===== config.mk =====
export PLATFORM = asap7
export DESIGN_NAME = synapse_accum
export DESIGN_NICKNAME = d
export VERILOG_FILES = /design/src/rtl/synapse_accum.sv
export SDC_FILE = /design/constraint.sdc
export NUM_CORES = 1
export LEC_CHECK = 0
export CAP_MARGIN = 20
export CORE_UTILIZATION = 40
export CORNER = BC
export DETAILED_ROUTE_END_ITERATION = 8
export DONT_BUFFER_PORTS = 1
export GPL_ROUTABILITY_DRIVEN = 0
export MAX_ROUTING_LAYER = M5
export PLACE_DENSITY = 0.54
export SETUP_SLACK_MARGIN = 5.0
export SLEW_MARGIN = 40
export SYNTH_ARGS = -nofsm -noshare
export SYNTH_HDL_FRONTEND = slang
export SYNTH_SLANG_ARGS = --single-unit

===== constraint.sdc =====
# times in ps, capacitances in fF
create_clock -name clk -period 380 [get_ports clk]
set_clock_uncertainty 20 [all_clocks]
set_input_delay 57 -clock clk [delete_from_list [all_inputs] [get_ports clk]]
set_output_delay 57 -clock clk [all_outputs]
set_load 1 [all_outputs]

===== src/rtl/synapse_accum.sv =====
// synapse_accum
// Presynaptic accumulation stage in front of the soma. Spike events carry a
// synapse index; each accepted event is queued, its programmed weight is
// fetched from the weight RAM and added into a saturating accumulator. When a
// step pulse closes the timestep, the queue is drained and the total is
// presented to the soma for one cycle.
//
// Ports:
//   clk, rst      clock (posedge) and synchronous active-high reset
//   wr_en/addr/data  weight RAM programming port, usable in any state
//   spk_valid/ready/addr  spike event handshake into the event FIFO
//   step          one-cycle pulse closing the current timestep
//   weight        timestep total, meaningful while weight_valid is high
//   weight_valid  one-cycle pulse per closed timestep
//   sat           sticky saturation flag of the current timestep
//   step_err      one-cycle pulse when a step was dropped in DRAIN/EMIT
module synapse_accum #(
    parameter int N_SYN      = 16,
    parameter int W_WIDTH    = 16,
    parameter int FIFO_DEPTH = 8,
    localparam int AW        = $clog2(N_SYN)
) (
    input  logic               clk,
    input  logic               rst,
    input  logic               wr_en,
    input  logic [AW-1:0]      wr_addr,
    input  logic [W_WIDTH-1:0] wr_data,
    input  logic               spk_valid,
    output logic               spk_ready,
    input  logic [AW-1:0]      spk_addr,
    input  logic               step,
    output logic [W_WIDTH-1:0] weight,
    output logic               weight_valid,
    output logic               sat,
    output logic               step_err
);

    localparam int PW = $clog2(FIFO_DEPTH);
    localparam int CW = PW + 1;

    typedef enum logic [2:0] {
        IDLE,
        READ,
        ACC,
        DRAIN,
        EMIT
    } state_t;

    state_t state, state_nxt;

    logic [W_WIDTH-1:0] ram [N_SYN];
    logic [AW-1:0]      fifo_mem [FIFO_DEPTH];
    logic [PW-1:0]      wr_ptr, rd_ptr;
    logic [CW-1:0]      count;
    logic               fifo_empty, fifo_full;
    logic               push, pop;
    logic [AW-1:0]      rd_addr;
    logic [W_WIDTH-1:0] rdata;
    logic [W_WIDTH-1:0] acc;
    logic [W_WIDTH:0]   sum_wide;
    logic               step_pend;

    assign fifo_empty = (count == '0);
    assign fifo_full  = (count == CW'(FIFO_DEPTH));
    // Intake is closed while draining so the closing timestep cannot grow
    // without bound and so EMIT always sees a settled total.
    assign spk_ready  = !fifo_full && (state != DRAIN) && (state != EMIT);
    assign push       = spk_valid && spk_ready;
    assign sum_wide   = {1'b0, acc} + {1'b0, rdata};

    // Weight RAM: never reset so programming survives rst. The read and a
    // same-address write share an edge, so the read returns the old word.
    always_ff @(posedge clk) begin
        if (wr_en) begin
            ram[wr_addr] <= wr_data;
        end
        if (state == READ) begin
            rdata <= ram[rd_addr];
        end
    end

    // Event FIFO storage and the popped-address register feeding the RAM.
    always_ff @(posedge clk) begin
        if (push) begin
            fifo_mem[wr_ptr] <= spk_addr;
        end
        if (pop) begin
            rd_addr <= fifo_mem[rd_ptr];
        end
    end

    // FIFO pointers and occupancy; pointers wrap because depth is a power of 2.
    always_ff @(posedge clk) begin
        if (rst) begin
            wr_ptr <= '0;
            rd_ptr <= '0;
            count  <= '0;
        end else begin
            if (push) begin
                wr_ptr <= wr_ptr + PW'(1);
            end
            if (pop) begin
                rd_ptr <= rd_ptr + PW'(1);
            end
            case ({push, pop})
                2'b10:   count <= count + CW'(1);
                2'b01:   count <= count - CW'(1);
                default: count <= count;
            endcase
        end
    end

    // Next-state logic. A pending step forces every ACC into DRAIN so the
    // queue empties before EMIT.
    always_comb begin
        state_nxt = state;
        pop       = 1'b0;
        case (state)
            IDLE: begin
                if (!fifo_empty) begin
                    pop       = 1'b1;
                    state_nxt = READ;
                end else if (step) begin
                    state_nxt = DRAIN;
                end
            end
            READ: begin
                state_nxt = ACC;
            end
            ACC: begin
                if (step || step_pend) begin
                    state_nxt = DRAIN;
                end else if (!fifo_empty) begin
                    pop       = 1'b1;
                    state_nxt = READ;
                end else begin
                    state_nxt = IDLE;
                end
            end
            DRAIN: begin
                if (!fifo_empty) begin
                    pop       = 1'b1;
                    state_nxt = READ;
                end else begin
                    state_nxt = EMIT;
                end
            end
            EMIT: begin
                state_nxt = IDLE;
            end
            default: begin
                state_nxt = IDLE;
            end
        endcase
    end

    // State register, accumulator, step latch and the soma-facing outputs.
    // weight/weight_valid load on the DRAIN->EMIT edge so the pulse is seen
    // during EMIT while sat still shows this timestep's flag.
    always_ff @(posedge clk) begin
        if (rst) begin
            state        <= IDLE;
            acc          <= '0;
            sat          <= 1'b0;
            weight       <= '0;
            weight_valid <= 1'b0;
            step_err     <= 1'b0;
            step_pend    <= 1'b0;
        end else begin
            state        <= state_nxt;
            weight_valid <= (state_nxt == EMIT);
            step_err     <= step && ((state == DRAIN) || (state == EMIT));

            if (state_nxt == EMIT) begin
                weight <= acc;
            end

            if (state == EMIT) begin
                step_pend <= 1'b0;
            end else if (step && ((state == IDLE) || (state == READ) || (state == ACC))) begin
                step_pend <= 1'b1;
            end

            if (state == ACC) begin
                if (sum_wide[W_WIDTH]) begin
                    acc <= '1;
                    sat <= 1'b1;
                end else begin
                    acc <= sum_wide[W_WIDTH-1:0];
                end
            end else if (state == EMIT) begin
                acc <= '0;
                sat <= 1'b0;
            end
        end
    end

endmodule


After elaboration in Yosys (flattened, before gate mapping)
Memories as Yosys holds them, arrays and structs flattened. A register that Yosys moved wholly into a read port is not among the register bits.
Cells that the tools add are included.

word-level totals
  register bits after elaboration = 49
  output and inout port bits = 20
  memories = 2
  word-level logic and storage cells = 65
  memory bits (writable) = 288

memories
  name      words  width  rd ports  clocked after memory_dff  wr ports  RTL line  text
  ram       16     16     1         1                         1         51        logic [W_WIDTH-1:0] ram [N_SYN];
  fifo_mem  8      4      1         1                         1         52        logic [AW-1:0] fifo_mem [FIFO_DEPTH];

cells by class
  add/subtract/negate cells = 5
  equality and inequality tests = 11
  reductions and logical operators = 17
  mux-type cells = 20

operator list
  kind                   count
  $mux W16               3
  $add A16 B16 Y17       1
  $pmux W3 S4            1
  $mux W1                10
  $mux W3                3
  $pmux W4 S2            1
  $add A3 B1 Y3 const B  2
  $eq A3 B2 Y1 const B   2
  $eq A3 B3 Y1 const B   2
  $logic_and A1 B1 Y1    5
  $add A4 B1 Y4 const B  1
  $eq A4 B4 Y1 const B   1
  $logic_not A4 Y1       1
  $logic_or A1 B1 Y1     4
  $reduce_bool A2 Y1     2
  $reduce_or A2 Y1       2
  $sub A4 B1 Y4 const B  1
  $eq A3 B1 Y1 const B   1
  $logic_not A3 Y1       1
  $ne A3 B2 Y1 const B   1
  $ne A3 B3 Y1 const B   1
  $eq A2 B1 Y1 const B   1
  $eq A2 B2 Y1 const B   1
  $mux W2                1
  other kinds (4)        4

Longest topological paths before layout
Gate-level depths: netlist of run 1.

  word-level depth = 7
  gate-level depth with buffers = 12
  gate-level depth less buffers = 11

Worst setup path before layout of run 1
No wires, ideal clock.

  kind = reg-to-reg
  from = reg acc[0]
  to = reg acc[12]
  setup time = 15.2 ps
  path buffers = 1
  period minus slack after synthesis = 290.7 ps
  cell stages (with the launch flop) = 12
  arrival time = 255.5 ps
  slack = 89.3 ps
  path through = DFFHQNx1 > OR2x2 > FAx1 > INVx1 > MAJx2 > OA21x2 > OA31x2 > OA31x2 > OA22x2 > BUFx6f > OA211x2 > NOR2x1

between the ends
  word-level cells in the longest chain between the ends = 3

RTL lines
  element                 RTL line  text
  start, declared         59        logic [W_WIDTH-1:0] acc;
  start signal, assigned  189       acc <= sum_wide[W_WIDTH-1:0];
  $add A16 B16 Y17        69        assign sum_wide = {1'b0, acc} + {1'b0, rdata};
  $mux W16                185       if (sum_wide[W_WIDTH]) begin
  $mux W16                184       if (state == ACC) begin

Every way passes these cells.
A chain may end at the register's enable or synchronous reset.

Worst setup path in the final report of run 1
Same ends and word-level chain as after synthesis.

==> results.cfg, run 1 <==
[die]
fp-row-count = 92
core_sq_um = 618
io_pins = 49
fp.dieH_microns = 27.0
fp.dieArea_sq_um = 728
initial_core_util_pct = 40.3
die_w_microns = 27.0

[placement]
place_area_sq_um = 246
pre_cts_slack_ps = 70.5
numPortBuffers = 0
place_hpwl_microns = 3110

[finish]
mostFrequentLayoutCells = 355 x DFFHQNx1, 249 x AO21x1, 233 x NOR2x1
fillers = 3028
final_area_sq_um = 260
n_antenna_cell = 0
final_common_cell = DFFHQNx1
drive_gt1_share_pct = 25.1
multi_input_area_sq_um = 124
area_growth_pct = 4.05
seqCellArea_sq_um = 104
finalNetCount = 2016

[run]
drv_cap = 0

[route]
vias = 16200
wl_per_cell_microns = 2.34
drc = 0
drt-total-wl_microns = 5100
drtPass1Iterations = 4
viasPerCell = 7.43
drtAntennaViolNets = 0
drt_iter0_markers = 449

[clock_network]
cts_buffers = 20
clockBufferDepth = 3
htree_levels = 1
cts_root_buffer = BUFx8
cts_setup_buffers = 0
clk_latency_ps = 71
cts_resized = 0
cts_tree = built
clk_pin_slew_ps = 15
numClockSinks = 356

[worst_setup_path]
critPathMaxFanout = 17
cp.buffers_inverters = 1
worst_ep_arrival_time_ps = 344
crit_path_max_incr_delay_ps = 47
cp_num_cells = 10
path_cells = OR2x2, FAx1, INVx1, MAJx2, OA21x2, OA31x2, OA31x2, OA22x2, OA211x2, NOR2x1
start_kind = flip-flop
required_ps = 417
cp_slowest_cell = DFFHQNx1
regToRegStartpoint = acc[0]
reg2reg_slack_ps = 72
worst_r2r_path_depth = 10
crit_path_frequent_cell = OA31x2
r2r_end = acc[12]
critPathKind = flip-flop to flip-flop
endpoint_kind = flip-flop
path_delay_family = compound AO/OA/AOI/OAI gates

[yosys]
syn_avg_cell_area_sq_um = 0.124
synth.distinct_cells = 39
synth_warnings = 1
yosysSeqAreaShare_pct = 41.6
syn_inst = 2013
netlist_area_sq_um = 249
synth-seq-cells = 356
syn_nets = 2044

[grt]
grt_pass1_wl_microns = 7780
grt_pass1_vias = 14300
grt_overflow = 0
grt_max_degree = 66
grt_usage_pct = 10.7

[timing]
fmax_mhz = 3250
final_max_slew_viol_count = 0
hold_violations = 0
rsz0062_at_grt = no
setup_violations = 0
period_share_pct = 80.9
fin_ws_ps = 72.5
fin_crit_ps = 308
fin_setup_tns_ps = 0
slew_headroom_pct = 54.3
tightest_slew_ps = 146

[power]
power.leakage_nw = 163
p_sw_share_pct = 33.6
seq_power_share_pct = 38.9
switchingPower_mw = 2.12
intPower_mw = 4.19
peakVddDrop_uv = 5780
power_frac_clock_pct = 16.7
pwr-share-comb_pct = 44.4
power_density_mw_per_mm2 = 24300

[min_path]
hold_depth = 2
min_from = wr_data[4]
hold_path_class = input port to flip-flop
whs_endpoint = ram[10][4]

[run_status]
outcome = complete, no violations
[cell type report]
type | count | share of cell area, %
clock inverters | 4 | 0.124
repair buffers | 110 | 3.40
inverters | 211 | 3.57
well taps | 184 | 2.07
multi-input cells | 1286 | 47.9
clock buffers | 30 | 2.90
flip-flops and latches | 356 | 40.0
[per-layer routing]
metal | vias to the layer above | part of all wire (%) | routed length (microns) | global-route usage, %
M1 | 6584 | - | - | -
M2 | 8997 | 47 | 2420 | 21.9
M3 | 576 | 45 | 2280 | 15.7
M4 | 57 | 6.7 | 344 | 1.69
M5 | 0 | 1.2 | 63 | 0.838
M6 | 0 | 0 | 0 | -
M7 | - | 0 | 0 | -
[power by group through the flow]
| stage | clock [mW] | sequential (mW) | combinational, mW |
|---|---|---|---|
| floorplan | 0 | 2.40 | 2.62 |
| global placement | 0 | 2.50 | 2.73 |
| detailed placement | 0 | 2.50 | 2.73 |
| CTS | 1.07 | 2.46 | 2.80 |
| global route | 1.11 | 2.48 | 2.93 |
| finish | 1.05 | 2.45 | 2.80 |
[logic make-up after synthesis]
group,after synthesis,synth area share (%)
AND/OR/NAND/NOR,689,24.4
AO/OA/AOI/OAI,548,22.5
buffers and inverters,371,8.51
flip-flops,356,41.6
XOR/XNOR,33,2.12
adder cells (fa/ha/maj),16,0.900
[registers in the layout (all words and copies together), names as in the netlist]
signal        cells
step_pend         1
sat               1
step_err          1
count             4
rd_ptr            3
rd_addr           4
wr_ptr            3
state             2
acc              16
weight           16
rdata            16
ram             256
fifo_mem         32
weight_valid      1
[through the flow]
step	hold slack [ps]	util [%]	total power [mW]	cells
after floorplan	23.4	-	5.02	2013
after global placement	24.4	39.8	5.23	2072
after detailed placement	24.2	39.8	5.23	2072
after CTS	0.0257	42.0	6.32	2180
after global routing	0.908	42.0	6.51	2181
final	1.73	42.0	6.30	2181
[synthesized netlist by cell type (all sizes together)]
library cell  count  area, sq um
XOR2             12         1.92
MAJ              14         1.84
OA31              2        0.437
AO211             1        0.233
OA211           175         20.4
NAND3             3        0.481
OA21             91         9.29
NAND2           232         20.3
OA22              3        0.437
AND5              3        0.350
AO21            249         21.8
AOI21            13         1.52
OR2              14         1.25
AND3             71         6.21
AND4              7        0.714
FA                2        0.408
AO32              1        0.117
AO221             3        0.467
AOI221            1        0.204
AND2             18         1.63
OA222             1        0.175
NOR2            233         20.4
BUF             160         12.0
OR4               2        0.204
DFFHQN          356          104
INV             211         9.27
XNOR2            21         3.37
OR3             105         9.20
OAI21             7        0.816
OR5               1        0.117
AOI211            1        0.175
[repair_timing]
item,in CTS,in global routing
endpoints found under the setup margin,0,0
hold endpoints to repair,312,3
hold buffers,74,1
[how the worst max path moves through the flow]
stage / from / end / slack [ps]
after floorplan: acc[0] / acc[12] / 89
after global placement: acc[0] / acc[4] / 71
after detailed placement: acc[0] / acc[4] / 71
after CTS: acc[0] / acc[4] / 73
after global routing: acc[0] / acc[2] / 62
final: acc[0] / acc[12] / 72
Note: power is estimated with default switching activity, not from simulation.
==> run 2: changes to the inputs <==
- ABC_AREA: not set -> 1
- clock period: 380 -> 285 ps (I/O delays scaled with it)
==> run 2 against run 1 <==
  * Utilization rose by 1.3 points
  * First-iteration DRC count down 31%
  * Area after synthesis grew 2.3%
  * Hold slack lost 0.37 ps
  * Via count rose by 5.1%
  * Clock power up 42%
  * Critical endpoint is now fifo_mem[5][0]
==> results.cfg, run 2 <==
[yosys]
synth_common_cells = 356 x DFFHQNx1, 349 x NAND2x1, 329 x AO21x1
synth.distinct_cells = 33
ys_async_sr_fraction_pct = 0
synth_comb_area_leader = compound AO/OA/AOI/OAI gates
synth_xor_area_share_pct = 2.14
yosysSeqAreaShare_pct = 40.7
synth_flop_cell = DFFHQNx1
synth_compound_area_share_pct = 30.9
syn_inst = 2012
yosysMostFrequentCell = DFFHQNx1
synth.largest_area_cell = DFFHQNx1
syn_nets = 2043
synthAdderAreaFrac_pct = 0.211
synth-seq-cells = 356
yosys.area_share.simple_pct = 19.3
synth_top_area_share_pct = 40.7
syn_avg_cell_area_sq_um = 0.127
ys_top_cells_by_area = DFFHQNx1 41%, NAND2x1 12%, AO21x1 11%, OA21x2 11%, NOR2x1 4.3%
netlist_area_sq_um = 255
synth_warnings = 1

[power]
switchingPower_mw = 3.38
power_density_mw_per_mm2 = 32800
power_frac_clock_pct = 16.6
p_sw_share_pct = 37.6
power.leakage_nw = 168
peakVddDrop_uv = 8500
pwr-share-comb_pct = 48.7
seq_power_share_pct = 34.7
intPower_mw = 5.62

[timing]
slew_headroom_pct = 57.2
fin_setup_tns_ps = 0
hold_violations = 0
tightest_slew_ps = 137
final_max_slew_viol_count = 0
fin_ws_ps = 10.7
period_share_pct = 96.2
setup_violations = 0
fmax_mhz = 3650
rsz0062_at_grt = no
fin_crit_ps = 274

[grt]
grt_pass1_wl_microns = 8480
grt_usage_pct = 11.6
grt_overflow = 0
grt_pass1_vias = 15400
grt_max_degree = 60

[finish]
top_register = ram
seqCellArea_sq_um = 104
final_area_sq_um = 274
area_growth_pct = 7.41
finalNetCount = 2096
mostFrequentLayoutCells = 352 x DFFHQNx1, 349 x NAND2x1, 329 x AO21x1
largest_reg_flops = 256
n_antenna_cell = 0
reg_top3 = ram: 256 flops, fifo_mem: 32 flops
multi_input_area_sq_um = 134
drive_gt1_share_pct = 28.6
fillers = 3135
fin_util_pct = 43.3
final_common_cell = DFFHQNx1
fin_cells = 2309

[route]
drtAntennaViolNets = 0
drc = 0
viasPerCell = 7.38
wl_per_cell_microns = 2.39
drtPass1Iterations = 4
vias = 17000
drt_iter0_markers = 312
drt-total-wl_microns = 5520

[min_path]
hold_path_class = input port to flip-flop

[die]
io_pins = 49
die_w_microns = 27.3
core_sq_um = 633
fp.dieArea_sq_um = 743
initial_core_util_pct = 40.3
fp.dieH_microns = 27.3
fp-row-count = 93

[worst_setup_path]
worst_ep_arrival_time_ps = 315
required_ps = 326
critPathMaxFanout = 8
start_kind = flip-flop
critPathKind = flip-flop to flip-flop
endpoint_kind = flip-flop

[placement]
placed_cells = 2150
place_area_sq_um = 256
place_hpwl_microns = 3400
numPortBuffers = 0
pre_cts_slack_ps = 17.0

[clock_network]
numClockSinks = 356
cts_root_buffer = BUFx8
clockBufferDepth = 3
clk_pin_slew_ps = 21
clk_latency_ps = 70
cts_tree = built
cts_buffers = 20
htree_levels = 1

[run_status]
outcome = complete, no violations

[run]
drv_cap = 0
[run 2: power by group through the flow]
stage	Clock, mW	Sequential, mW	Combinational (mW)
final	1.49	3.12	4.38
after global placement	0	3.18	4.28
after global routing	1.57	3.15	4.59
after CTS	1.52	3.13	4.39
after floorplan	0	3.09	3.93
after detailed placement	0	3.19	4.28
[run 2: final timing paths]
path,slack [ps],startpoint,cells after the start,endpoint
min reg2reg,24,ram[5][9],2,ram[5][9]
min,1,wr_addr[1],4,ram[7][11]
max reg2reg,11,state[1],11,fifo_mem[5][0]
max,11,state[1],11,fifo_mem[5][0]
[run 2: layout make-up]
type / count / area share, %
multi-input combinational: 1369 / 49.0
clock inverter: 2 / 0.0532
sequential: 356 / 37.9
inverter: 142 / 2.32
clock buffer: 31 / 3.04
tap: 233 / 2.48
timing repair buffer: 176 / 5.24
[run 2: cell families (layout without fill, tap and decap cells)]
logic type | count (synthesis) | after routing
XOR/XNOR | 34 | 34
AND/OR/NAND/NOR | 548 | 548
AO/OA/AOI/OAI | 784 | 784
buffers and inverters | 287 | 351
flip-flops | 356 | 356
adder cells (fa/ha/maj) | 3 | 3
[run 2: timing repair]
item / in CTS / in global routing
setup endpoints to repair: 0 / 5
hold buffers: 122 / 0
endpoints found under the hold margin: 318 / 0
setup buffers: 0 / 4
gates resized for setup: 0 / 2
[run 2: metal layers]
layer | vias up | GRT usage (%) | routed length [microns]
M1 | 6767 | - | -
M2 | 9623 | 22.5 | 2460
M3 | 583 | 18.2 | 2700
M4 | 66 | 1.19 | 264
M5 | 0 | 1.10 | 97
M6 | 0 | - | 0
M7 | - | - | 0
[run 2: critical path, cell delays in order, from the launching register on]
cell and delay (ps):
DFFHQNx1 48, INVx1 13, OR3x2 29, NAND2x2 10, AOI21x1 17, NAND2x2 11
BUFx2 15, BUFx3 17, NOR2x2 18, NAND2x2 26, OA21x2 22, BUFx2 12
[run 2: stage by stage]
stage	total power [mW]	hold WS, ps
after floorplan	7.03	22.8
after global placement	7.46	23.2
after detailed placement	7.47	23.3
after CTS	9.04	0.382
after global routing	9.32	1.13
final	9.00	1.36
==> run 3: changes to the inputs <==
- ABC_CLOCK_PERIOD_IN_PS: not set -> 285
- REMOVE_ABC_BUFFERS: not set -> 1
==> run 3 against run 2 <==
  * Count of clock-buffer cells in the layout up 2
  * Worst setup slack better by 1.6 ps
  * Die area unchanged
  * Hold slack better by 2.9 ps
  * Register-to-register slack better by 2 ps
  * Sequential power about the same
  * Clock power down 3%
  * Design area up 0.16%
  * Global-route usage about the same
  * Power down 0.30%
  * Critical path type unchanged
  * Critical endpoint is now wr_ptr[2]
==> results.cfg, run 3 (synthesized netlist as in run 2, its figures left out) <==
[run_status]
outcome = complete, no violations

[route]
vias = 17000
wl_m2_microns = 2520
wl_per_cell_microns = 2.40
routed-wl-m3_microns = 2630
drt_iter0_markers = 279
drtAntennaViolNets = 0
drtPass1Iterations = 4
drt-total-wl_microns = 5560
viasPerCell = 7.33
drc = 0
dr_wl_m4_microns = 327

[clock_network]
clk_latency_ps = 70
cts_root_buffer = BUFx8
cts_buffers = 21
clk_pin_slew_ps = 17
numClockSinks = 356
htree_levels = 1
cts_tree = built
clockBufferDepth = 3

[power]
peakVddDrop_uv = 8470
finalPower_mw = 8.97
power_density_mw_per_mm2 = 32700
power.leakage_nw = 169

[finish]
fillers = 3191
reg_top3 = ram: 256 flops, fifo_mem: 32 flops
area_growth_pct = 7.59
drive_gt1_share_pct = 28.8
multi_input_area_sq_um = 134
mostFrequentLayoutCells = 352 x DFFHQNx1, 350 x NAND2x1, 329 x AO21x1
n_antenna_cell = 0
fin_util_pct = 43.4
top_register = ram
largest_reg_flops = 256
finalNetCount = 2101
final_common_cell = DFFHQNx1
seqCellArea_sq_um = 104

[grt]
grt_usage_pct = 11.6
grt_pass1_wl_microns = 8480
grt_overflow = 0
grt_pass1_vias = 15400
grt_max_degree = 66

[die]
fp.dieArea_sq_um = 743
io_pins = 49
fp-row-count = 93
core_sq_um = 633
die_w_microns = 27.3
fp.dieH_microns = 27.3
initial_core_util_pct = 40.3

[placement]
numPortBuffers = 0
pre_cts_slack_ps = 17.6
place_hpwl_microns = 3370

[worst_setup_path]
critPathMaxFanout = 8
worst_ep_arrival_time_ps = 313
endpoint_kind = flip-flop
required_ps = 326
worst_r2r_path_depth = 11
critPathKind = flip-flop to flip-flop
start_kind = flip-flop

[timing]
fin_crit_ps = 273
setup_violations = 0
period_share_pct = 95.7
fin_setup_tns_ps = 0
tightest_slew_ps = 128
fmax_mhz = 3670
rsz0062_at_grt = no
hold_violations = 0
final_max_slew_viol_count = 0
fin_ws_ps = 12.3
slew_headroom_pct = 60.1

[run]
drv_cap = 0

[min_path]
hold_depth = 5
hold_path_class = input port to flip-flop
run 3: through the flow:
stage,instances,cell area [sq um],hold slack [ps]
floorplan,1867,244,17.5
global placement,2153,257,22.7
detailed placement,2153,257,23.5
CTS,2315,274,0.583
global route,2317,275,0.789
finish,2317,275,4.25
run 3: power by group:
| part | internal, mW | total (mW) | switching, mW |
|---|---|---|---|
| logic | 2.13 | 4.41 | 2.28 |
| registers | 2.71 | 3.12 | 0.413 |
| clock network | 0.759 | 1.44 | 0.682 |
run 3: area by class of cell:
class / count / area share (%)
clock buffer: 33 / 2.85
clock inverter: 4 / 0.117
inverter: 142 / 2.32
multi-input combinational: 1370 / 48.9
sequential: 356 / 37.8
tap: 233 / 2.47
timing repair buffer: 179 / 5.48
run 3: path summary, 6_finish.rpt:
| path | start | slack (ps) | to |
|---|---|---|---|
| setup / recovery | state[1] | 12 | wr_ptr[2] |
| hold / removal | wr_data[7] | 4 | ram[2][7] |
| setup reg to reg | state[1] | 12 | wr_ptr[2] |
| hold reg to reg | ram[7][4] | 24 | ram[7][4] |
run 3: metal layers:
| layer | track usage (%) | up-vias | part of all wire, % |
|---|---|---|---|
| M5 | 0.987 | 0 | 1.4 |
| M6 | - | 0 | 0 |
| M7 | - | - | 0 |
| M2 | 23.2 | 9549 | 45 |
| M3 | 17.9 | 597 | 47 |
| M4 | 1.24 | 61 | 5.9 |
| M1 | - | 6781 | - |
run 3: worst max-delay path: stages (launching register included):
cell and delay (ps):
DFFHQNx1 47, INVx1 13, OR3x2 30, NAND2x2 10
AOI21x1 17, NAND2x2 10, BUFx2 15, BUFx3 17
NOR2x2 22, NAND2x2 25, AND2x2 19, AND2x4 13
run 3: repair_timing:
action                                  in CTS  in global routing
gates resized for setup                      0                  2
setup buffers                                0                  1
hold endpoints to repair                   318                  0
hold buffers                               125                  0
endpoints found under the setup margin       0                  3
